This run uses the IHP SG13G2 PDK with a modified .lib file. The gates' delay, capacitance and power values were changed, so the results differ from those of the original IHP SG13G2. The other PDK files (.lef, .gds, wire RC) are unchanged.

$ cat config.mk
export PLATFORM = ihp-sg13g2
export DESIGN_NAME = mips_multicycle_ctrl
export DESIGN_NICKNAME = d
export VERILOG_FILES = /design/src/rtl/mips_pkg.sv /design/src/rtl/mips_alu_dec.sv /design/src/rtl/mips_multicycle_ctrl.sv
export SDC_FILE = /design/constraint.sdc
export NUM_CORES = 1
export LEC_CHECK = 0
export ABC_AREA = 1
export ABC_CLOCK_PERIOD_IN_PS = 1700
export BUFFER_PORTS_ARGS = -buffer_cell sg13g2_buf_2
export CORE_AREA = 20 20 83 86
export CTS_CLUSTER_SIZE = 7
export DETAILED_ROUTE_END_ITERATION = 7
export DIE_AREA = 0 0 103 106
export LIB_FILES = /design/modified/sg13g2_stdcell_typ_1p20V_25C.lib
export PLACE_DENSITY = 0.61
export REMOVE_ABC_BUFFERS = 1
export SETUP_SLACK_MARGIN = 0.15
export SLEW_MARGIN = 20
export SYNTH_ARGS = -nofsm -noshare
export SYNTH_HDL_FRONTEND = slang
export SYNTH_HIERARCHICAL = 1
export SYNTH_SLANG_ARGS = --single-unit
export TNS_END_PERCENT = 50
$ cat constraint.sdc
create_clock -name clk -period 1.7 [get_ports clk]
set_clock_uncertainty 0.1 [all_clocks]
set_input_delay 0 -clock clk [delete_from_list [all_inputs] [get_ports clk]]
set_output_delay 0 -clock clk [all_outputs]
set_load 0.005 [all_outputs]
$ cat src/rtl/mips_pkg.sv
// Shared encodings for the multicycle MIPS control path: FSM states,
// opcode/funct values and every datapath mux select code.
package mips_pkg;

  typedef enum logic [3:0] {
    S_RESET,
    S_FETCH,
    S_DECODE,
    S_EXEC_R,
    S_EXEC_I,
    S_MEM_ADDR,
    S_MEM_RD,
    S_MEM_WR,
    S_WB_ALU,
    S_WB_MEM,
    S_BRANCH,
    S_JUMP
  } state_e;

  // Instruction class handed to the ALU decoder
  typedef enum logic [1:0] {
    ACLS_ADD,
    ACLS_SUB,
    ACLS_OR,
    ACLS_FUNCT
  } alu_class_e;

  localparam logic [5:0] OP_RTYPE = 6'b000000;
  localparam logic [5:0] OP_LW    = 6'b100011;
  localparam logic [5:0] OP_SW    = 6'b101011;
  localparam logic [5:0] OP_ADDI  = 6'b001000;
  localparam logic [5:0] OP_ORI   = 6'b001101;
  localparam logic [5:0] OP_LUI   = 6'b001111;
  localparam logic [5:0] OP_BEQ   = 6'b000100;
  localparam logic [5:0] OP_BNE   = 6'b000101;
  localparam logic [5:0] OP_J     = 6'b000010;
  localparam logic [5:0] OP_JAL   = 6'b000011;

  localparam logic [5:0] FN_ADD = 6'b100000;
  localparam logic [5:0] FN_SUB = 6'b100010;
  localparam logic [5:0] FN_AND = 6'b100100;
  localparam logic [5:0] FN_OR  = 6'b100101;
  localparam logic [5:0] FN_SLT = 6'b101010;
  localparam logic [5:0] FN_JR  = 6'b001000;

  localparam logic [1:0] PC_PLUS4  = 2'b00;
  localparam logic [1:0] PC_BRANCH = 2'b01;
  localparam logic [1:0] PC_JUMP   = 2'b10;
  localparam logic [1:0] PC_RS     = 2'b11;

  localparam logic [1:0] WD_ALU = 2'b00;
  localparam logic [1:0] WD_MEM = 2'b01;
  localparam logic [1:0] WD_PC4 = 2'b10;
  localparam logic [1:0] WD_LUI = 2'b11;

  localparam logic [1:0] WA_RT = 2'b00;
  localparam logic [1:0] WA_RD = 2'b01;
  localparam logic [1:0] WA_RA = 2'b10;

  localparam logic [1:0] SRCB_RT   = 2'b00;
  localparam logic [1:0] SRCB_SIMM = 2'b01;
  localparam logic [1:0] SRCB_ZIMM = 2'b10;

  localparam logic [2:0] ALU_AND = 3'b000;
  localparam logic [2:0] ALU_OR  = 3'b001;
  localparam logic [2:0] ALU_ADD = 3'b010;
  localparam logic [2:0] ALU_SUB = 3'b110;
  localparam logic [2:0] ALU_SLT = 3'b111;

  // State entered after DECODE; FETCH means the instruction is unsupported
  function automatic state_e decode_target(input logic [5:0] op, input logic [5:0] fn);
    state_e nxt;
    nxt = S_FETCH;
    case (op)
      OP_RTYPE: begin
        case (fn)
          FN_ADD, FN_SUB, FN_AND, FN_OR, FN_SLT: nxt = S_EXEC_R;
          FN_JR:                                 nxt = S_JUMP;
          default:                               nxt = S_FETCH;
        endcase
      end
      OP_LW, OP_SW:            nxt = S_MEM_ADDR;
      OP_ADDI, OP_ORI, OP_LUI: nxt = S_EXEC_I;
      OP_BEQ, OP_BNE:          nxt = S_BRANCH;
      OP_J, OP_JAL:            nxt = S_JUMP;
      default:                 nxt = S_FETCH;
    endcase
    return nxt;
  endfunction

endpackage

$ cat src/rtl/mips_alu_dec.sv
// ALU operation decoder: instruction class plus funct field -> alu_ctrl.
module mips_alu_dec
  import mips_pkg::*;
(
  input  logic [5:0]  funct,
  input  alu_class_e  alu_class,
  output logic [2:0]  alu_ctrl
);

  // Pure lookup; unknown functs fall back to add
  always_comb begin
    // NOTE: assign a default before any branch so every path drives the output and no latch is inferred.
    alu_ctrl = ALU_ADD;
    case (alu_class)
      ACLS_ADD: alu_ctrl = ALU_ADD;
      ACLS_SUB: alu_ctrl = ALU_SUB;
      ACLS_OR:  alu_ctrl = ALU_OR;
      ACLS_FUNCT: begin
        case (funct)
          FN_ADD:  alu_ctrl = ALU_ADD;
          FN_SUB:  alu_ctrl = ALU_SUB;
          FN_AND:  alu_ctrl = ALU_AND;
          FN_OR:   alu_ctrl = ALU_OR;
          FN_SLT:  alu_ctrl = ALU_SLT;
          default: alu_ctrl = ALU_ADD;
        endcase
      end
      default: alu_ctrl = ALU_ADD;
    endcase
  end

endmodule

$ cat src/rtl/mips_multicycle_ctrl.sv
// Multicycle MIPS control FSM: sequences fetch/decode/execute/memory/
// writeback and drives all datapath selects and the memory req/ack port.
// Outputs are decoded combinationally from the state register because
// several of them are Mealy terms (mem_ack in FETCH, zero in BRANCH) and
// all must fall to zero the instant rst_n is asserted.
module mips_multicycle_ctrl
  import mips_pkg::*;
(
  input  logic       clk,
  input  logic       rst_n,
  input  logic [5:0] opcode,
  input  logic [5:0] funct,
  input  logic       zero,
  input  logic       mem_ack,
  output logic       mem_req,
  output logic       mem_we,
  output logic       ir_we,
  output logic       pc_we,
  output logic [1:0] pc_sel,
  output logic       reg_we,
  output logic [1:0] wd_sel,
  output logic [1:0] wa_sel,
  output logic [1:0] alu_src_b,
  output logic [2:0] alu_ctrl,
  output logic       illegal
);

  state_e     state_q;
  alu_class_e alu_class;
  logic [2:0] alu_ctrl_dec;

  mips_alu_dec u_alu_dec (
    .funct     (funct),
    .alu_class (alu_class),
    .alu_ctrl  (alu_ctrl_dec)
  );

  // State register and transitions; memory states hold until mem_ack
  always_ff @(posedge clk or negedge rst_n) begin
    // NOTE: sequential state uses non-blocking assignments so every flop samples pre-edge values.
    if (!rst_n) begin
      state_q <= S_RESET;
    end else begin
      case (state_q)
        S_RESET:            state_q <= S_FETCH;
        S_FETCH:            if (mem_ack) state_q <= S_DECODE;
        S_DECODE:           state_q <= decode_target(opcode, funct);
        S_EXEC_R, S_EXEC_I: state_q <= S_WB_ALU;
        S_MEM_ADDR:         state_q <= (opcode == OP_SW) ? S_MEM_WR : S_MEM_RD;
        S_MEM_RD:           if (mem_ack) state_q <= S_WB_MEM;
        S_MEM_WR:           if (mem_ack) state_q <= S_FETCH;
        default:            state_q <= S_FETCH;
      endcase
    end
  end

  // Output decode; RESET drives everything, alu_ctrl included, to zero
  always_comb begin
    mem_req   = 1'b0;
    mem_we    = 1'b0;
    ir_we     = 1'b0;
    pc_we     = 1'b0;
    pc_sel    = PC_PLUS4;
    reg_we    = 1'b0;
    wd_sel    = WD_ALU;
    wa_sel    = WA_RT;
    alu_src_b = SRCB_RT;
    alu_class = ACLS_ADD;
    illegal   = 1'b0;
    alu_ctrl  = alu_ctrl_dec;
    case (state_q)
      S_RESET: alu_ctrl = 3'b000;
      S_FETCH: begin
        mem_req = 1'b1;
        if (mem_ack) begin
          ir_we = 1'b1;
          pc_we = 1'b1;
        end
      end
      S_DECODE: illegal = (decode_target(opcode, funct) == S_FETCH);
      S_EXEC_R: alu_class = ACLS_FUNCT;
      S_EXEC_I: begin
        if (opcode == OP_ADDI) begin
          alu_src_b = SRCB_SIMM;
        end else if (opcode == OP_ORI) begin
          alu_src_b = SRCB_ZIMM;
          alu_class = ACLS_OR;
        end
      end
      S_WB_ALU: begin
        reg_we = 1'b1;
        if (opcode == OP_RTYPE) wa_sel = WA_RD;
        if (opcode == OP_LUI)   wd_sel = WD_LUI;
      end
      S_MEM_ADDR: alu_src_b = SRCB_SIMM;
      S_MEM_RD:   mem_req = 1'b1;
      S_MEM_WR: begin
        mem_req = 1'b1;
        mem_we  = 1'b1;
      end
      S_WB_MEM: begin
        reg_we = 1'b1;
        wd_sel = WD_MEM;
      end
      S_BRANCH: begin
        alu_class = ACLS_SUB;
        pc_sel    = PC_BRANCH;
        pc_we     = (opcode == OP_BNE) ? ~zero : zero;
      end
      S_JUMP: begin
        pc_we  = 1'b1;
        pc_sel = (opcode == OP_RTYPE) ? PC_RS : PC_JUMP;
        if (opcode == OP_JAL) begin
          reg_we = 1'b1;
          wa_sel = WA_RA;
          wd_sel = WD_PC4;
        end
      end
      default: ;
    endcase
  end

endmodule

$ cat ihp-sg13g2_excerpts/config.mk
# Some lines of ihp-sg13g2/config.mk
# A value set with ?= is a default, which the design's own settings replace.
export DONT_USE_CELLS += \
sg13g2_lgcp_1 \
sg13g2_sighold \
sg13g2_slgcp_1 \
sg13g2_dfrbp_2
export IO_PLACER_V ?= Metal2
export IO_PLACER_H ?= Metal3
export MIN_ROUTING_LAYER    ?= Metal2
export MAX_ROUTING_LAYER    ?= Metal5
$ cat ihp-sg13g2_excerpts/tech.lef
# Some lines of ihp-sg13g2/lef/sg13g2_tech.lef
LAYER Metal2
  TYPE ROUTING ;
  DIRECTION VERTICAL ;
  PITCH 0.48 ;
  WIDTH 0.20 ;
END Metal2
LAYER Metal3
  TYPE ROUTING ;
  DIRECTION HORIZONTAL ;
  PITCH 0.42 ;
  WIDTH 0.20 ;
END Metal3
LAYER Metal4
  TYPE ROUTING ;
  DIRECTION VERTICAL ;
  PITCH 0.48 ;
  WIDTH 0.20 ;
END Metal4
LAYER Metal5
  TYPE ROUTING ;
  DIRECTION HORIZONTAL ;
  PITCH 0.42 ;
  WIDTH 0.20 ;
END Metal5
# Some lines of ihp-sg13g2/lef/sg13g2_stdcell.lef
SITE CoreSite
  CLASS CORE ;
  SIZE 0.48 BY 3.78 ;
END CoreSite
$ cat ihp-sg13g2_excerpts/setRC.tcl
# Some lines of ihp-sg13g2/setRC.tcl
# kohm/um and pF/um, for estimates until the routed wires are extracted.
set_layer_rc -layer Metal2 -resistance 2.53519E-03 -capacitance 1.69121E-04
set_layer_rc -layer Metal3 -resistance 1.54329E-03 -capacitance 1.82832E-04
set_layer_rc -layer Metal4 -resistance 6.31424E-04 -capacitance 1.66454E-04
set_layer_rc -layer Metal5 -resistance 6.84051E-04 -capacitance 8.57431E-05
set_wire_rc -signal -resistance 2.07259E-03 -capacitance 1.73072E-04
set_wire_rc -clock -resistance 2.48603E-03 -capacitance 1.44812E-04
$ cat ihp-sg13g2_excerpts/modified/cells.lib
/* modified .lib (not the original values) */
/* An excerpt, not the whole library; the values are the modified ones that the flow read. Cells:
   for some kinds of gate, the type with the most instances after synthesis of run 1. It also covers
   part of the worst setup path after layout of run 1. Some of that path's arcs have their delay
   table, with only the index points near the path's slews and loads. Further tables are examples,
   with their first few index points only. Everything else is left out. */
/* /design/modified/sg13g2_stdcell_typ_1p20V_25C.lib (modified) */
library (sg13g2_stdcell_typ_1p20V_25C) {
  delay_model : table_lookup;
  capacitive_load_unit (1,pf);
  leakage_power_unit : "1pW";
  time_unit : "1ns";
  voltage_unit : "1V";
  nom_voltage : 1.2;
  power_lut_template (POWER_7x7ds1) {
    variable_1 : input_transition_time;
    variable_2 : total_output_net_capacitance;
  }
  lu_table_template (TIMING_DELAY_7x7ds1) {
    variable_1 : input_net_transition;
    variable_2 : total_output_net_capacitance;
  }
  power_lut_template (passive_POWER_7x1ds1) {
    variable_1 : input_transition_time;
  }
  cell (sg13g2_a21o_1) {
    area : 12.7008;
    cell_leakage_power : 215.283;
    pin (X) {
      direction : "output";
      function : "((A1*A2)+B1)";
      max_capacitance : 0.3;
      timing () {
        related_pin : "A1";
        timing_sense : positive_unate;
        timing_type : combinational;
        cell_rise (TIMING_DELAY_7x7ds1) {
          index_1 ("0.0186, 0.0966, 0.174");
          index_2 ("0.001, 0.0234, 0.039");
          values ( \
            "0.117115, 0.219617, 0.283436", \
            "0.169132, 0.271816, 0.335604", \
            "0.205997, 0.310309, 0.374146" \
          );
        }
      }
    }
    pin (A1) {
      direction : "input";
      capacitance : 0.00309804;
    }
    pin (A2) {
      direction : "input";
      capacitance : 0.00320037;
    }
    pin (B1) {
      direction : "input";
      capacitance : 0.00300006;
    }
  }
  cell (sg13g2_buf_1) {
    area : 7.2576;
    pin (X) {
      direction : "output";
      function : "A";
      max_capacitance : 0.3;
      timing () {
        related_pin : "A";
        timing_sense : positive_unate;
        timing_type : combinational;
        cell_fall (TIMING_DELAY_7x7ds1) {
          index_1 ("0.0966, 0.174, 0.3294");
          index_2 ("0.001, 0.0234");
          values ( \
            "0.109416, 0.181934", \
            "0.134939, 0.209234", \
            "0.169888, 0.249074" \
          );
        }
      }
    }
    pin (A) {
      direction : "input";
      capacitance : 0.00233129;
    }
  }
  cell (sg13g2_dfrbpq_1) {
    area : 48.9888;
    cell_leakage_power : 684.091;
    pin (Q) {
      direction : "output";
      function : "IQ";
      max_capacitance : 0.3;
    }
    pin (CLK) {
      direction : "input";
      capacitance : 0.00329592;
      internal_power () {
        rise_power (passive_POWER_7x1ds1) {
          index_1 ("0.0186, 0.0966");
          values ( \
            "0.00806416, 0.00778216" \
          );
        }
      }
    }
    pin (D) {
      direction : "input";
      capacitance : 0.00168935;
    }
    pin (RESET_B) {
      direction : "input";
      capacitance : 0.00605313;
    }
    ff (IQ,IQN) {
      clear : "RESET_B'";
      clocked_on : "CLK";
      next_state : "D";
    }
  }
  cell (sg13g2_dfrbpq_2) {
    area : 50.8032;
    pin (Q) {
      direction : "output";
      function : "IQ";
      max_capacitance : 0.6;
      timing () {
        related_pin : "CLK";
        timing_sense : non_unate;
        timing_type : rising_edge;
        cell_rise (TIMING_DELAY_7x7ds1) {
          index_1 ("0.0186, 0.0966, 0.174");
          index_2 ("0.001, 0.0468, 0.078");
          values ( \
            "0.299787, 0.428249, 0.506219", \
            "0.367, 0.495445, 0.573357", \
            "0.41298, 0.541396, 0.619234" \
          );
        }
      }
    }
    pin (CLK) {
      direction : "input";
      capacitance : 0.00330708;
    }
    pin (D) {
      direction : "input";
      capacitance : 0.0016937;
    }
    pin (RESET_B) {
      direction : "input";
      capacitance : 0.00610556;
    }
    ff (IQ,IQN) {
      clear : "RESET_B'";
      clocked_on : "CLK";
      next_state : "D";
    }
  }
  cell (sg13g2_inv_1) {
    area : 5.4432;
    cell_leakage_power : 59.223;
    pin (Y) {
      direction : "output";
      function : "!(A)";
      max_capacitance : 0.3;
      internal_power () {
        related_pin : "A";
        rise_power (POWER_7x7ds1) {
          index_1 ("0.0186, 0.0966, 0.174");
          index_2 ("0.001, 0.0234, 0.039");
          values ( \
            "0.00081992, 0.00105437, 0.00105114", \
            "0.000819677, 0.000923859, 0.000965255", \
            "0.000918756, 0.000893781, 0.000918788" \
          );
        }
      }
    }
    pin (A) {
      direction : "input";
      capacitance : 0.00272408;
    }
  }
  cell (sg13g2_inv_2) {
    area : 7.2576;
    pin (Y) {
      direction : "output";
      function : "!(A)";
      max_capacitance : 0.6;
      timing () {
        related_pin : "A";
        timing_sense : negative_unate;
        timing_type : combinational;
        cell_fall (TIMING_DELAY_7x7ds1) {
          index_1 ("0.0186, 0.0966");
          index_2 ("0.001, 0.0468");
          values ( \
            "0.0271654, 0.112517", \
            "0.0537224, 0.184081" \
          );
        }
      }
    }
    pin (A) {
      direction : "input";
      capacitance : 0.00539114;
    }
  }
  cell (sg13g2_nand2_1) {
    area : 7.2576;
    cell_leakage_power : 69.0588;
    pin (Y) {
      direction : "output";
      function : "!(A*B)";
      max_capacitance : 0.3;
      timing () {
        related_pin : "B";
        timing_sense : negative_unate;
        timing_type : combinational;
        cell_rise (TIMING_DELAY_7x7ds1) {
          index_1 ("0.0186, 0.0966, 0.174");
          index_2 ("0.001, 0.0234, 0.039");
          values ( \
            "0.0243608, 0.083018, 0.122853", \
            "0.0480577, 0.122795, 0.163772", \
            "0.0606629, 0.154652, 0.200057" \
          );
        }
      }
      internal_power () {
        related_pin : "B";
        rise_power (POWER_7x7ds1) {
          index_1 ("0.0186, 0.0966");
          index_2 ("0.001, 0.0234");
          values ( \
            "0.00107416, 0.00115541", \
            "0.000990158, 0.00108045" \
          );
        }
      }
    }
    pin (A) {
      direction : "input";
      capacitance : 0.0032611;
    }
    pin (B) {
      direction : "input";
      capacitance : 0.00336528;
    }
  }
  cell (sg13g2_nor2_1) {
    area : 7.2576;
    cell_leakage_power : 115.264;
    pin (Y) {
      direction : "output";
      function : "!(A+B)";
      max_capacitance : 0.3;
      timing () {
        related_pin : "A";
        timing_sense : negative_unate;
        timing_type : combinational;
        cell_rise (TIMING_DELAY_7x7ds1) {
          index_1 ("0.0186, 0.0966");
          index_2 ("0.001, 0.0234, 0.039");
          values ( \
            "0.0532738, 0.219605, 0.333624", \
            "0.0833255, 0.259131, 0.373534" \
          );
        }
      }
    }
    pin (A) {
      direction : "input";
      capacitance : 0.00383126;
    }
    pin (B) {
      direction : "input";
      capacitance : 0.00367802;
    }
  }
  cell (sg13g2_o21ai_1) {
    area : 9.072;
    cell_leakage_power : 164.632;
    pin (Y) {
      direction : "output";
      function : "!((A1+A2)*B1)";
      max_capacitance : 0.3;
      timing () {
        related_pin : "A1";
        timing_sense : negative_unate;
        timing_type : combinational;
        cell_rise (TIMING_DELAY_7x7ds1) {
          index_1 ("0.0186, 0.0966, 0.174");
          index_2 ("0.001, 0.0234, 0.039");
          values ( \
            "0.100262, 0.33544, 0.496476", \
            "0.143022, 0.384048, 0.545508", \
            "0.170826, 0.425647, 0.587699" \
          );
        }
      }
    }
    pin (A1) {
      direction : "input";
      capacitance : 0.00384357;
    }
    pin (A2) {
      direction : "input";
      capacitance : 0.00380828;
    }
    pin (B1) {
      direction : "input";
      capacitance : 0.00365898;
    }
  }
}
(results with the modified .lib)
Word level (Yosys, flattened, before mapping)
Index checks and enable logic that the tools add are counted.
- output and inout port bits: 17
- flip-flop bits (word level): 4
- input port bits: 16
- logic and storage cells: 79
- muxes and demuxes: 32
- bitwise gates (word level): 1
- equal/unequal tests: 33
- reduce and logical (&&, ||, !) cells: 12
- operator list (kind ; number):
    $eq 6x6->1 const B ; 7
    $eq 6x4->1 const B ; 4
    $pmux 3 s4 ; 2
    $pmux 4 s6 ; 1
    $pmux 4 s5 ; 1
    $eq 4x3->1 const B ; 4
    $eq 4x4->1 const B ; 4
    $mux 4 ; 4
    $eq 6x2->1 const B ; 2
    $eq 6x3->1 const B ; 2
    $pmux 2 s2 ; 3
    $pmux 2 s3 ; 2
    $mux 1 ; 10
    $mux 2 ; 5
    $reduce_or 2->1 ; 5
    $eq 4x1->1 const B ; 2
    $eq 4x2->1 const B ; 2
    $pmux 4 s2 ; 1
    $logic_not 6->1 ; 1
    $ne 2x2->1 const B ; 3
    $reduce_or 3->1 ; 2
    $reduce_or 5->1 ; 1
    $eq 2x2->1 const B ; 2
    $logic_not 4->1 ; 1
    7 further kinds ; 7

Longest topological paths before layout
Gate-level depths: netlist of run 1.
- depth after elaboration: 7
- mapped depth: 11
- gate-level depth less buffers: 11

Cells and area by module
The synthesis of run 1 kept the hierarchy.
- modules (own cells, without submodules) (module ; seq. area each (um^2) ; cells an instance ; area each (um^2) ; times used):
    mips_multicycle_ctrl ; 196.0 ; 133 ; 1230.2 ; 1
    mips_alu_dec ; 0.0 ; 18 ; 152.4 ; 1

Worst setup path before layout of run 1
Ideal clock, no wire load.
- path type: register to register
- start point: register state_q[1]
- end point: register state_q[0]
- stages on the path, launching flop included: 12
- required time: 1.389 ns
- library setup time: 0.211 ns
- buffers on the path: 0
- setup slack: 0.290 ns
- period minus slack after synthesis: 1.410 ns
- arrival time: 1.100 ns
- cells stage by stage: dfrbpq_1 inv_8 nand2_2 inv_1 nand2_1 nand2_2 nand2_2 inv_2 nor2_1 nand2_1 nand2_1 inv_2
- longest elaborated chain between the ends: 3
- elaborated cells between the ends (all ways): 13
- classes of those cells: eq/ne (10); mux (1); reduce/logical (2)
- ends and longest elaborated chain (what ; line ; text):
    from (decl) ; mips_multicycle_ctrl.sv:28 ; state_e state_q;
    from (signal assigned) ; mips_multicycle_ctrl.sv:47 ; S_DECODE: state_q <= decode_target(opcode, funct);
    from (signal assigned) ; mips_multicycle_ctrl.sv:49 ; S_MEM_ADDR: state_q <= (opcode == OP_SW) ? S_MEM_WR : S_MEM_RD;
    $eq 4x3->1 (tied with other cells) ; mips_multicycle_ctrl.sv:44 ; case (state_q)
    $reduce_or 2->1 / $ne 2x2->1 (equally long branches) ; -- ;
    $pmux 4 s6 / $reduce_and 3->1 (equally long branches) ; -- ;
Parallel ways exist; a longest one is shown, timed or not.
A chain may end at the register's enable or synchronous reset.

Worst setup path in the final report of run 1
- start point: register state_q[1]
- end point: output alu_ctrl[2]
- longest elaborated chain between the ends: 5
- elaborated cells between the ends (all ways): 11
- classes of those cells: eq/ne (6); mux (3); reduce/logical (2)
- ends and longest elaborated chain (what ; line ; text):
    $eq 4x4->1 (tied with other cells) ; mips_multicycle_ctrl.sv:71 ; case (state_q)
    $pmux 2 s3 (*) ; mips_multicycle_ctrl.sv:71 ;
    via alu_class[1] ; mips_multicycle_ctrl.sv:29 ; alu_class_e alu_class;
    $eq 2x2->1 (tied with other cells) ; mips_alu_dec.sv:14 ; case (alu_class)
    $pmux 3 s4 (*) ; mips_alu_dec.sv:14 ;
    via alu_ctrl_dec[2] ; mips_multicycle_ctrl.sv:30 ; logic [2:0] alu_ctrl_dec;
    $mux 3 (*) ; mips_multicycle_ctrl.sv:71 ;
    to (decl) ; mips_multicycle_ctrl.sv:24 ; output logic [2:0] alu_ctrl,
Mark *: on every way through the listed nets, which the timed path passes. The rest lies on a longest branch.

Use of the excerpt's cells after synthesis of run 1
- instances and area (cell type ; number ; area (um^2)):
    nand2_1 ; 48 ; 348.4
    inv_1 ; 24 ; 130.6
    nor2_1 ; 12 ; 87.1
    inv_2 ; 9 ; 65.3
    dfrbpq_1 ; 4 ; 196.0
    o21ai_1 ; 4 ; 36.3
    a21o_1 ; 1 ; 12.7
    other types (12) ; 49 ; 506.2
    all cells ; 151 ; 1382.6

Cell delays on the worst setup path of the routed design of run 1
Extracted parasitics: loads include the wires, and delays are computed at the effective capacitance, not at the whole load.
- path type: register to output
- launch clock arrival: 0.1805 ns
- arc by arc (cell type ; arc ; edge in and out ; wire delay to the input (ns) ; input slew (ns) ; fanout ; output load (pF) ; cell delay (ns) ; arrival at the output (ns)):
    dfrbpq_2 ; CLK -> Q ; rise -> rise ; 0.0000 ; 0.0383 ; 4 ; 0.0399 ; 0.4254 ; 0.6059
    buf_2 ; A -> X ; rise -> rise ; 0.0005 ; 0.1626 ; 3 ; 0.0129 ; 0.1701 ; 0.7765
    nand3_1 ; A -> Y ; rise -> fall ; 0.0001 ; 0.0540 ; 2 ; 0.0095 ; 0.1004 ; 0.8770
    buf_1 ; A -> X ; fall -> fall ; 0.0001 ; 0.1000 ; 2 ; 0.0101 ; 0.1399 ; 1.0170
    nand2_2 ; B -> Y ; fall -> rise ; 0.0001 ; 0.0533 ; 3 ; 0.0166 ; 0.0556 ; 1.0728
    nand2_1 ; A -> Y ; rise -> fall ; 0.0001 ; 0.0557 ; 1 ; 0.0037 ; 0.0492 ; 1.1221
    nand2_1 ; A -> Y ; fall -> rise ; 0.0000 ; 0.0361 ; 1 ; 0.0058 ; 0.0389 ; 1.1610
    inv_2 ; A -> Y ; rise -> fall ; 0.0000 ; 0.0434 ; 1 ; 0.0039 ; 0.0419 ; 1.2030
    nand2_1 ; B -> Y ; fall -> rise ; 0.0000 ; 0.0258 ; 1 ; 0.0064 ; 0.0410 ; 1.2439
    inv_2 ; A -> Y ; rise -> fall ; 0.0001 ; 0.0432 ; 1 ; 0.0043 ; 0.0427 ; 1.2867
    buf_2 ; A -> X ; fall -> fall ; 0.0000 ; 0.0266 ; 1 ; 0.0083 ; 0.0955 ; 1.3822
- arrival time: 1.3823 ns
- required time: 1.6000 ns
- setup slack: 0.2177 ns

(results with the modified .lib)
==> impl_metrics.env, run 1 <==
export IMPL_outcome="finished clean"
export IMPL_total_power_uw=749
export IMPL_yosys_warnings=4
export IMPL_gp_congestion=0.526
export IMPL_cp_slowest_cell="dfrbpq_2"
export IMPL_cp_cell_sequence="buf_2, nand3_1, buf_1, nand2_2, nand2_1, nand2_1, inv_2, nand2_1, inv_2, buf_2"
export IMPL_syn_inst=151
export IMPL_ys_types=19
export IMPL_setup_viol=0
export IMPL_grt_antenna_before_repair=0
export IMPL_routed_wl_microns=3740
export IMPL_synth_top_area_share_pct=25.2
export IMPL_synth_area_mux_share_pct=0
export IMPL_ys_seq_area_share_pct=14.2
export IMPL_post_dp_hpwl_microns=3090
export IMPL_portBuffers=32
export IMPL_setup_worst_path_end_class="output port"
export IMPL_min_period_over_period_pct=87.2
export IMPL_worstMarginPinSlew_ps=288
export IMPL_largestRegisters="state_q (4)"
export IMPL_post_route_util_pct=50.0
export IMPL_synth_simple_area_share_pct=66.0
export IMPL_cts_buffers_inserted=3
export IMPL_grt_pass1_vias=1011
export IMPL_design_core_area_sq_um=3770
export IMPL_gr_total_overflow=0
export IMPL_drtPass1Iterations=4
export IMPL_drc=0
export IMPL_cts_tree="built"
export IMPL_largest_register="state_q"
export IMPL_die_h_microns=106
export IMPL_clkTransAtPathRegs_ps=40
export IMPL_ant_nets=0
export IMPL_wl_per_cell_microns=18.2
export IMPL_num_antenna_cells=0
export IMPL_track_usage_pct=4.58
export IMPL_pin_count=33
export IMPL_p_leak_uw=0.121
export IMPL_rows=16
export IMPL_criticalPathCategory="flip-flop to output port"
export IMPL_timing_critical_path_mode_cell="nand2_1"
export IMPL_min_period_ps=1480
export IMPL_maxCapViolCount=0
export IMPL_synth_comb_area_leader="simple AND/OR/NAND/NOR gates"
export IMPL_insertion_delay_ps=180
export IMPL_h_tree_depth=1
export IMPL_vias=1042
export IMPL_layout_common_cells="nand2_1 (45), buf_2 (37), inv_1 (18), buf_1 (18)"
export IMPL_cpPeakStageDelay_ps=430
export IMPL_num_nets_final=224
export IMPL_crit_path_start_kind="flip-flop"
export IMPL_synth_xor_area_share_pct=0
export IMPL_grt_pass1_wl_microns=5640
export IMPL_cp_max_fo=4
export IMPL_drv_fanout=0
export IMPL_setup_tns_ps=0
export IMPL_r2r_start="state_q[0]$_DFFE_PN0P_"
export IMPL_grt_max_degree=8
export IMPL_die_area_sq_um=10900
export IMPL_cts_sinks=4
export IMPL_fp_dieW_microns=103
export IMPL_ir_worst_vdd_mv=7.35
export IMPL_hold_viol=0
export IMPL_largest_reg_flops=4
export IMPL_hold_path_class="input pin to async pin"
export IMPL_syn_area_per_cell_sq_um=9.16
export IMPL_critical_path_startpoint="state_q[1]$_DFFE_PN0P_"
export IMPL_cp_required_ps=1600
export IMPL_drive_gt1_share_pct=36.9
export IMPL_ys_ff_latch=4
export IMPL_max_freq_mhz=675
export IMPL_first_iter_violations=59
export IMPL_cp_arrival_ps=1380
export IMPL_layout_commonest_cell="nand2_1"
export IMPL_rsz0062_at_grt="true"
export IMPL_power_density_nw_per_um2=397
export IMPL_area_growth_pct=36.4
export IMPL_fillers=265
export IMPL_synth_area_leaders="nand2_1 (25%), dfrbpq_1 (14%), nand3_1 (9.8%)"
export IMPL_max_slew_margin_pct=88.5
export IMPL_n_tap_cell=0
export IMPL_cts_root_buf="buf_2"
export IMPL_syn_cell_area_sq_um=1380
export IMPL_cts_path_max_buffers=2
export IMPL_yosys_area_top_type="nand2_1"
export IMPL_final_max_slew_viol_count=0
export IMPL_start_util_pct=36.6
export IMPL_vias_per_cell=5.06
export IMPL_synth_compound_area_share_pct=3.54
## critical path: cells and delay by family (launching register included)
family	cells	cell delay [ps]
AND/OR/NAND/NOR	5	290
buffers and inverters	5	490
flip-flops	1	430
## path summary, 6_finish.rpt
kind	depth (start not counted)	end	slack [ps]
min in group clk	5	state_q[3]$_DFFE_PN0P_	80
worst max register to register	11	state_q[0]$_DFFE_PN0P_	230
worst min register to register	3	state_q[2]$_DFFE_PN0P_	670
worst min-delay path	1	state_q[3]$_DFFE_PN0P_	40
worst max-delay path	10	alu_ctrl[2]	220
max in group asynchronous	1	state_q[0]$_DFFE_PN0P_	1420
## cells in the mapped netlist
cell type and count:
o21ai_1 4, inv_2 9, inv_8 1, nor2b_2 2
nand3b_1 2, dfrbpq_1 4, nor3_1 4, nand2_1 48
nand3_1 15, nor3_2 2, a21o_1 1, nand4_1 3
nand2_2 4, nor2b_1 2, inv_4 1, inv_1 24
nor2_1 12, nor2_2 5, nand2b_1 8
## timing repair
| action | CTS | global route |
|---|---|---|
| hold buffers | 0 | 0 |
| endpoints found under the setup margin | 6 | 12 |
| gates resized for setup | 3 | 14 |
| pin swaps | 1 | 9 |
| setup buffers | 2 | 16 |
## layout make-up
type                            instances  area, sq um  area share, %
Sequential cell                         4          203           10.8
Timing Repair Buffer                   52          439           23.3
Multi-Input combinational cell        112          980           52.0
Inverter                               35          236           12.5
Clock buffer                            3         27.2           1.44
## power by group
part           internal [uW]  switching [uW]
Combinational            167             359
Clock                   23.0            24.5
Sequential               138            37.3
Total                    328             421
## cells by family after synthesis
kind of cell,count (synthesis)
buf+inv,35
compound gates,5
simple gates,107
flops,4
## metal layers
layer   GRT usage, %  wire (microns)  up-vias
Metal5             0               0        -
Metal1             -               -      566
Metal4             0             100        0
Metal3          7.21            1660       21
Metal2          11.8            1980      455
## metrics by stage
stage          cells  area (sq um)  setup slack (ps)  hold slack, ps
6_report         206          1890               218            44.6
5_1_grt          206          1890               104            41.8
4_1_cts          190          1740               138            46.8
3_5_place_dp     185          1690               211             186
3_3_place_gp     185          1690               214             185
2_1_floorplan    151          1380               290           -11.8
Note: power is estimated with default switching activity, not from simulation.
==> inputs of run 2 (changes only) <==
Settings changed: CORE_AREA 20 20 83 86 to 18 18 81 84, DIE_AREA 0 0 103 106 to 0 0 99 102.
(results with the modified .lib)
==> run 2 against run 1 <==
Net effect: sequential share of layout area rose by 0.29 points; sequential power fell by 3%; register-to-register slack barely moved; setup slack improved by 3.2 ps; sequential cell count did not move; first-iteration DRC count fell by 31%; combinational power fell by 5.3%; maximum frequency rose by 0.22%; die area fell by 7.5%.
==> impl_metrics.env, run 2 (synthesized netlist as in run 1, its figures left out) <==
export IMPL_crit_path_start_kind="flip-flop"
export IMPL_min_period_over_period_pct=87.0
export IMPL_cts_sinks=4
export IMPL_setup_viol=0
export IMPL_pwr_share_seq_pct=23.8
export IMPL_criticalPathCategory="flip-flop to output port"
export IMPL_cts_path_max_buffers=2
export IMPL_maxCapViolCount=0
export IMPL_rsz0062_at_grt="true"
export IMPL_n_tap_cell=0
export IMPL_cp_slowest_cell="dfrbpq_2"
export IMPL_path_delay_family="simple AND/OR/NAND/NOR gates"
export IMPL_gp_congestion=0.466
export IMPL_cts_root_buf="buf_2"
export IMPL_largestRegisters="state_q (4)"
export IMPL_track_usage_pct=4.67
export IMPL_area_growth_pct=32.8
export IMPL_design_core_area_sq_um=4010
export IMPL_min_period_ps=1480
export IMPL_hold_buffers=0
export IMPL_largest_reg_flops=4
export IMPL_first_iter_violations=41
export IMPL_cp_cell_sequence="nor2_2, nor2b_1, nand3_1, nand2_2, nand2_1, nand2_1, inv_1, nand2_1, inv_1, buf_2"
export IMPL_hold_viol=0
export IMPL_vias=979
export IMPL_num_nets_final=218
export IMPL_die_area_sq_um=10100
export IMPL_fp_dieW_microns=99
export IMPL_p_switching_uw=396
export IMPL_pre_cts_slack_ps=159
export IMPL_multiInputGateArea_sq_um=969
export IMPL_grt_antenna_before_repair=0
export IMPL_cp_required_ps=1600
export IMPL_cts_tree="built"
export IMPL_insertion_delay_ps=180
export IMPL_fin_ws_ps=221
export IMPL_num_antenna_cells=0
export IMPL_internal_power_uw=322
export IMPL_worstMarginPinSlew_ps=248
export IMPL_final_max_slew_viol_count=0
export IMPL_combPwrFrac_pct=69.4
export IMPL_pwr_share_clk_pct=6.7
export IMPL_hold_path_class="input pin to async pin"
export IMPL_clkTransAtPathRegs_ps=40
export IMPL_ir_worst_vdd_mv=5.34
export IMPL_wl_metal2_microns=2010
export IMPL_max_slew_margin_pct=90.1
export IMPL_routed_wl_microns=3430
export IMPL_cp_num_buf_inv=3
export IMPL_die_h_microns=102
export IMPL_max_freq_mhz=676
export IMPL_cpPeakStageDelay_ps=390
export IMPL_drv_fanout=0
export IMPL_gr_total_overflow=0
export IMPL_grt_pass1_wl_microns=5450
export IMPL_p_leak_uw=0.139
export IMPL_layout_common_cells="nand2_1 (47), buf_2 (36), inv_1 (23), nand3_1 (15), buf_1 (12)"
export IMPL_rows=17
export IMPL_cp_max_fo=6
export IMPL_grt_pass1_vias=949
export IMPL_post_route_util_pct=45.8
export IMPL_grt_max_degree=7
export IMPL_outcome="finished clean"
export IMPL_wl_metal4_microns=60
export IMPL_layout_commonest_cell="nand2_1"
export IMPL_post_dp_hpwl_microns=2960
export IMPL_h_tree_depth=1
export IMPL_drtPass1Iterations=4
export IMPL_seq_area_sq_um=203
export IMPL_timing_critical_path_mode_cell="nand2_1"
export IMPL_largest_register="state_q"
export IMPL_drive_gt1_share_pct=34.0
export IMPL_ant_nets=0
export IMPL_cts_buffers_inserted=3
export IMPL_fillers=281
export IMPL_drc=0
export IMPL_start_util_pct=34.5
export IMPL_vias_per_cell=4.90
export IMPL_cp_arrival_ps=1380
export IMPL_pin_count=33
export IMPL_stdcell_count=200
export IMPL_portBuffers=32
export IMPL_power_density_nw_per_um2=391
export IMPL_setup_worst_path_end_class="output port"
export IMPL_metal3_length_microns=1360
export IMPL_setup_tns_ps=0
export IMPL_wl_per_cell_microns=17.2
export IMPL_switching_share_pct=55.1
export IMPL_placed_cells=185
==> run 2: metrics by stage <==
| step | hold slack, ps | power, uW | instance area [sq um] |
|---|---|---|---|
| 2_1_floorplan | -11.8 | 447 | 1380 |
| 3_3_place_gp | 179 | 601 | 1690 |
| 3_5_place_dp | 178 | 606 | 1690 |
| 4_1_cts | 34.2 | 681 | 1770 |
| 5_1_grt | 36.2 | 807 | 1840 |
| 6_report | 37.2 | 718 | 1840 |
==> run 2: power by group through the flow <==
| stage | Combinational (uW) | Sequential [uW] | Clock, uW |
|---|---|---|---|
| after detailed placement | 433 | 173 | 0 |
| after floorplan | 275 | 172 | 0 |
| after CTS | 455 | 176 | 49.3 |
| after global placement | 428 | 173 | 0 |
| after global routing | 577 | 175 | 54.6 |
| final | 498 | 171 | 48.4 |
==> run 2: routing by layer <==
metal | global-route usage, % | part of all wire [%]
Metal2 | 12.9 | 59
Metal3 | 6.47 | 40
Metal4 | 0 | 1.7
Metal5 | 0 | 0
==> run 2: worst paths after layout <==
check                           slack (ps)                endpoint              startpoint  cells past startpoint
worst min register to register         580  state_q[1]$_DFFE_PN0P_  state_q[2]$_DFFE_PN0P_                      4
worst max-delay path                   220             alu_ctrl[2]  state_q[0]$_DFFE_PN0P_                     10
worst min-delay path                    40  state_q[3]$_DFFE_PN0P_                   rst_n                      1
max in group asynchronous             1420  state_q[2]$_DFFE_PN0P_                   rst_n                      1
min in group clk                       100  state_q[3]$_DFFE_PN0P_                 mem_ack                      5
worst max register to register         230  state_q[2]$_DFFE_PN0P_  state_q[1]$_DFFE_PN0P_                     10
==> run 2: timing repair <==
| action | 4_1_cts | 5_1_grt |
|---|---|---|
| setup buffers | 6 | 6 |
| endpoints found under the hold margin | 0 | 0 |
| pin swaps | 2 | 5 |
| setup endpoints to repair | 7 | 11 |
| gates resized for setup | 3 | 4 |
==> run 2: area by class of cell <==
type | count | share of cell area (%)
Sequential cell | 4 | 11.1
Timing Repair Buffer | 46 | 22.3
Clock buffer | 3 | 1.48
Multi-Input combinational cell | 112 | 52.8
Inverter | 35 | 12.4
==> inputs of run 3 (changes only) <==
Settings changed: MAX_ROUTING_LAYER from default to Metal4.
(results with the modified .lib)
==> run 3 against run 2 <==
Net effect: combinational power about the same; critical endpoint is now state_q[2]$_DFFE_PN0P_; clock power about the same; setup slack better by 1.7 ps; first-iteration DRC count grew 37%; register-to-register slack hardly changed.
==> impl_metrics.env, run 3 (synthesized netlist as in run 1, its figures left out) <==
export IMPL_cts_tree="built"
export IMPL_routed_wl_microns=3440
export IMPL_first_iter_violations=56
export IMPL_setup_tns_ps=0
export IMPL_cp_required_ps=1520
export IMPL_outcome="finished clean"
export IMPL_drc=0
export IMPL_ant_nets=0
export IMPL_max_slew_margin_pct=90.2
export IMPL_total_power_uw=717
export IMPL_maxCapViolCount=0
export IMPL_hold_path_class="input pin to async pin"
export IMPL_ir_worst_vdd_mv=5.32
export IMPL_drive_gt1_share_pct=34.0
export IMPL_vias=988
export IMPL_h_tree_depth=1
export IMPL_area_growth_pct=32.8
export IMPL_gr_total_overflow=0
export IMPL_grt_max_degree=7
export IMPL_timing_critical_path_mode_cell="nand2_2"
export IMPL_cts_sinks=4
export IMPL_cts_root_buf="buf_2"
export IMPL_min_period_over_period_pct=86.9
export IMPL_r2r_slack_ps=220
export IMPL_num_nets_final=218
export IMPL_cp_cell_sequence="buf_8, inv_8, nand2_2, inv_2, nand2_1, nand2_2, nand2_2, nand2_1, inv_2, o21ai_1"
export IMPL_p_leak_uw=0.139
export IMPL_power_density_nw_per_um2=391
export IMPL_final_max_slew_viol_count=0
export IMPL_pre_cts_slack_ps=159
export IMPL_die_area_sq_um=10100
export IMPL_metal3_length_microns=1360
export IMPL_layout_common_cells="nand2_1 (47), buf_2 (36), inv_1 (23), nand3_1 (15), buf_1 (12)"
export IMPL_layout_commonest_cell="nand2_1"
export IMPL_fillers=281
export IMPL_criticalPathCategory="flip-flop to flip-flop"
export IMPL_cpPeakStageDelay_ps=370
export IMPL_insertion_delay_ps=180
export IMPL_post_dp_hpwl_microns=2960
export IMPL_max_freq_mhz=677
export IMPL_gp_congestion=0.574
export IMPL_wl_per_cell_microns=17.2
export IMPL_vias_per_cell=4.94
export IMPL_largestRegisters="state_q (4)"
export IMPL_cp_arrival_ps=1300
export IMPL_rows=17
export IMPL_grt_pass1_vias=964
export IMPL_die_h_microns=102
export IMPL_design_core_area_sq_um=4010
export IMPL_track_usage_pct=6.45
export IMPL_largest_register="state_q"
export IMPL_cts_path_max_buffers=2
export IMPL_place_area_sq_um=1690
export IMPL_cp_num_buf_inv=4
export IMPL_num_antenna_cells=0
export IMPL_grt_pass1_wl_microns=5460
export IMPL_worstMarginPinSlew_ps=247
export IMPL_pin_count=33
export IMPL_wl_metal4_microns=60
export IMPL_cp_max_fo=4
export IMPL_hold_viol=0
export IMPL_fp_dieW_microns=99
export IMPL_n_tap_cell=0
export IMPL_drtPass1Iterations=4
export IMPL_fin_ws_ps=223
export IMPL_portBuffers=32
export IMPL_rsz0062_at_grt="true"
export IMPL_clkTransAtPathRegs_ps=40
export IMPL_whs_ps=37.1
export IMPL_setup_viol=0
export IMPL_path_delay_family="flip-flops"
export IMPL_largest_reg_flops=4
export IMPL_start_util_pct=34.5
export IMPL_drv_fanout=0
export IMPL_grt_antenna_before_repair=0
export IMPL_hold_buffers=0
export IMPL_crit_path_start_kind="flip-flop"
export IMPL_min_period_ps=1480
export IMPL_cp_slowest_cell="dfrbpq_2"
export IMPL_design_area_sq_um=1840
export IMPL_cts_buffers_inserted=3
export IMPL_setup_worst_path_end_class="flip-flop"
export IMPL_wl_metal2_microns=2020
run 3: cell counts in the layout (fill, tap and decap cells not counted):
No cell type changed its count.
run 3: layer usage:
layer | vias to the layer above | track usage (%) | share of wire, %
Metal5 | - | - | 0
Metal3 | 10 | 6.47 | 39
Metal2 | 423 | 12.9 | 59
Metal1 | 555 | - | -
Metal4 | 0 | 0 | 1.7
run 3: what timing repair did:
item | 4_1_cts | 5_1_grt
endpoints found under the setup margin | 7 | 11
gates resized for setup | 3 | 4
pin swaps | 2 | 5
setup buffers | 6 | 6
run 3: path summary, 6_finish.rpt:
kind / startpoint / end / depth (start not counted)
worst max-delay path: state_q[1]$_DFFE_PN0P_ / state_q[2]$_DFFE_PN0P_ / 10
worst min-delay path: rst_n / state_q[3]$_DFFE_PN0P_ / 1
worst max register to register: state_q[1]$_DFFE_PN0P_ / state_q[2]$_DFFE_PN0P_ / 10
worst min register to register: state_q[2]$_DFFE_PN0P_ / state_q[1]$_DFFE_PN0P_ / 4
max in group asynchronous: rst_n / state_q[2]$_DFFE_PN0P_ / 1
min in group clk: mem_ack / state_q[3]$_DFFE_PN0P_ / 5
run 3: area by class of cell:
type | count | area (sq um) | area share (%)
Clock buffer | 3 | 27.2 | 1.48
Inverter | 35 | 227 | 12.4
Multi-Input combinational cell | 112 | 969 | 52.8
Sequential cell | 4 | 203 | 11.1
Timing Repair Buffer | 46 | 410 | 22.3
run 3: metrics by stage:
step,utilization [%],instances
2_1_floorplan,-,151
3_3_place_gp,42.1,185
6_report,45.8,200
3_5_place_dp,42.1,185
5_1_grt,45.8,200
4_1_cts,44.0,194
run 3: power by group:
group	switching, uW	internal [uW]	total, uW
registers	32.4	138	171
clock network	25.3	23.0	48.4
logic	338	161	498
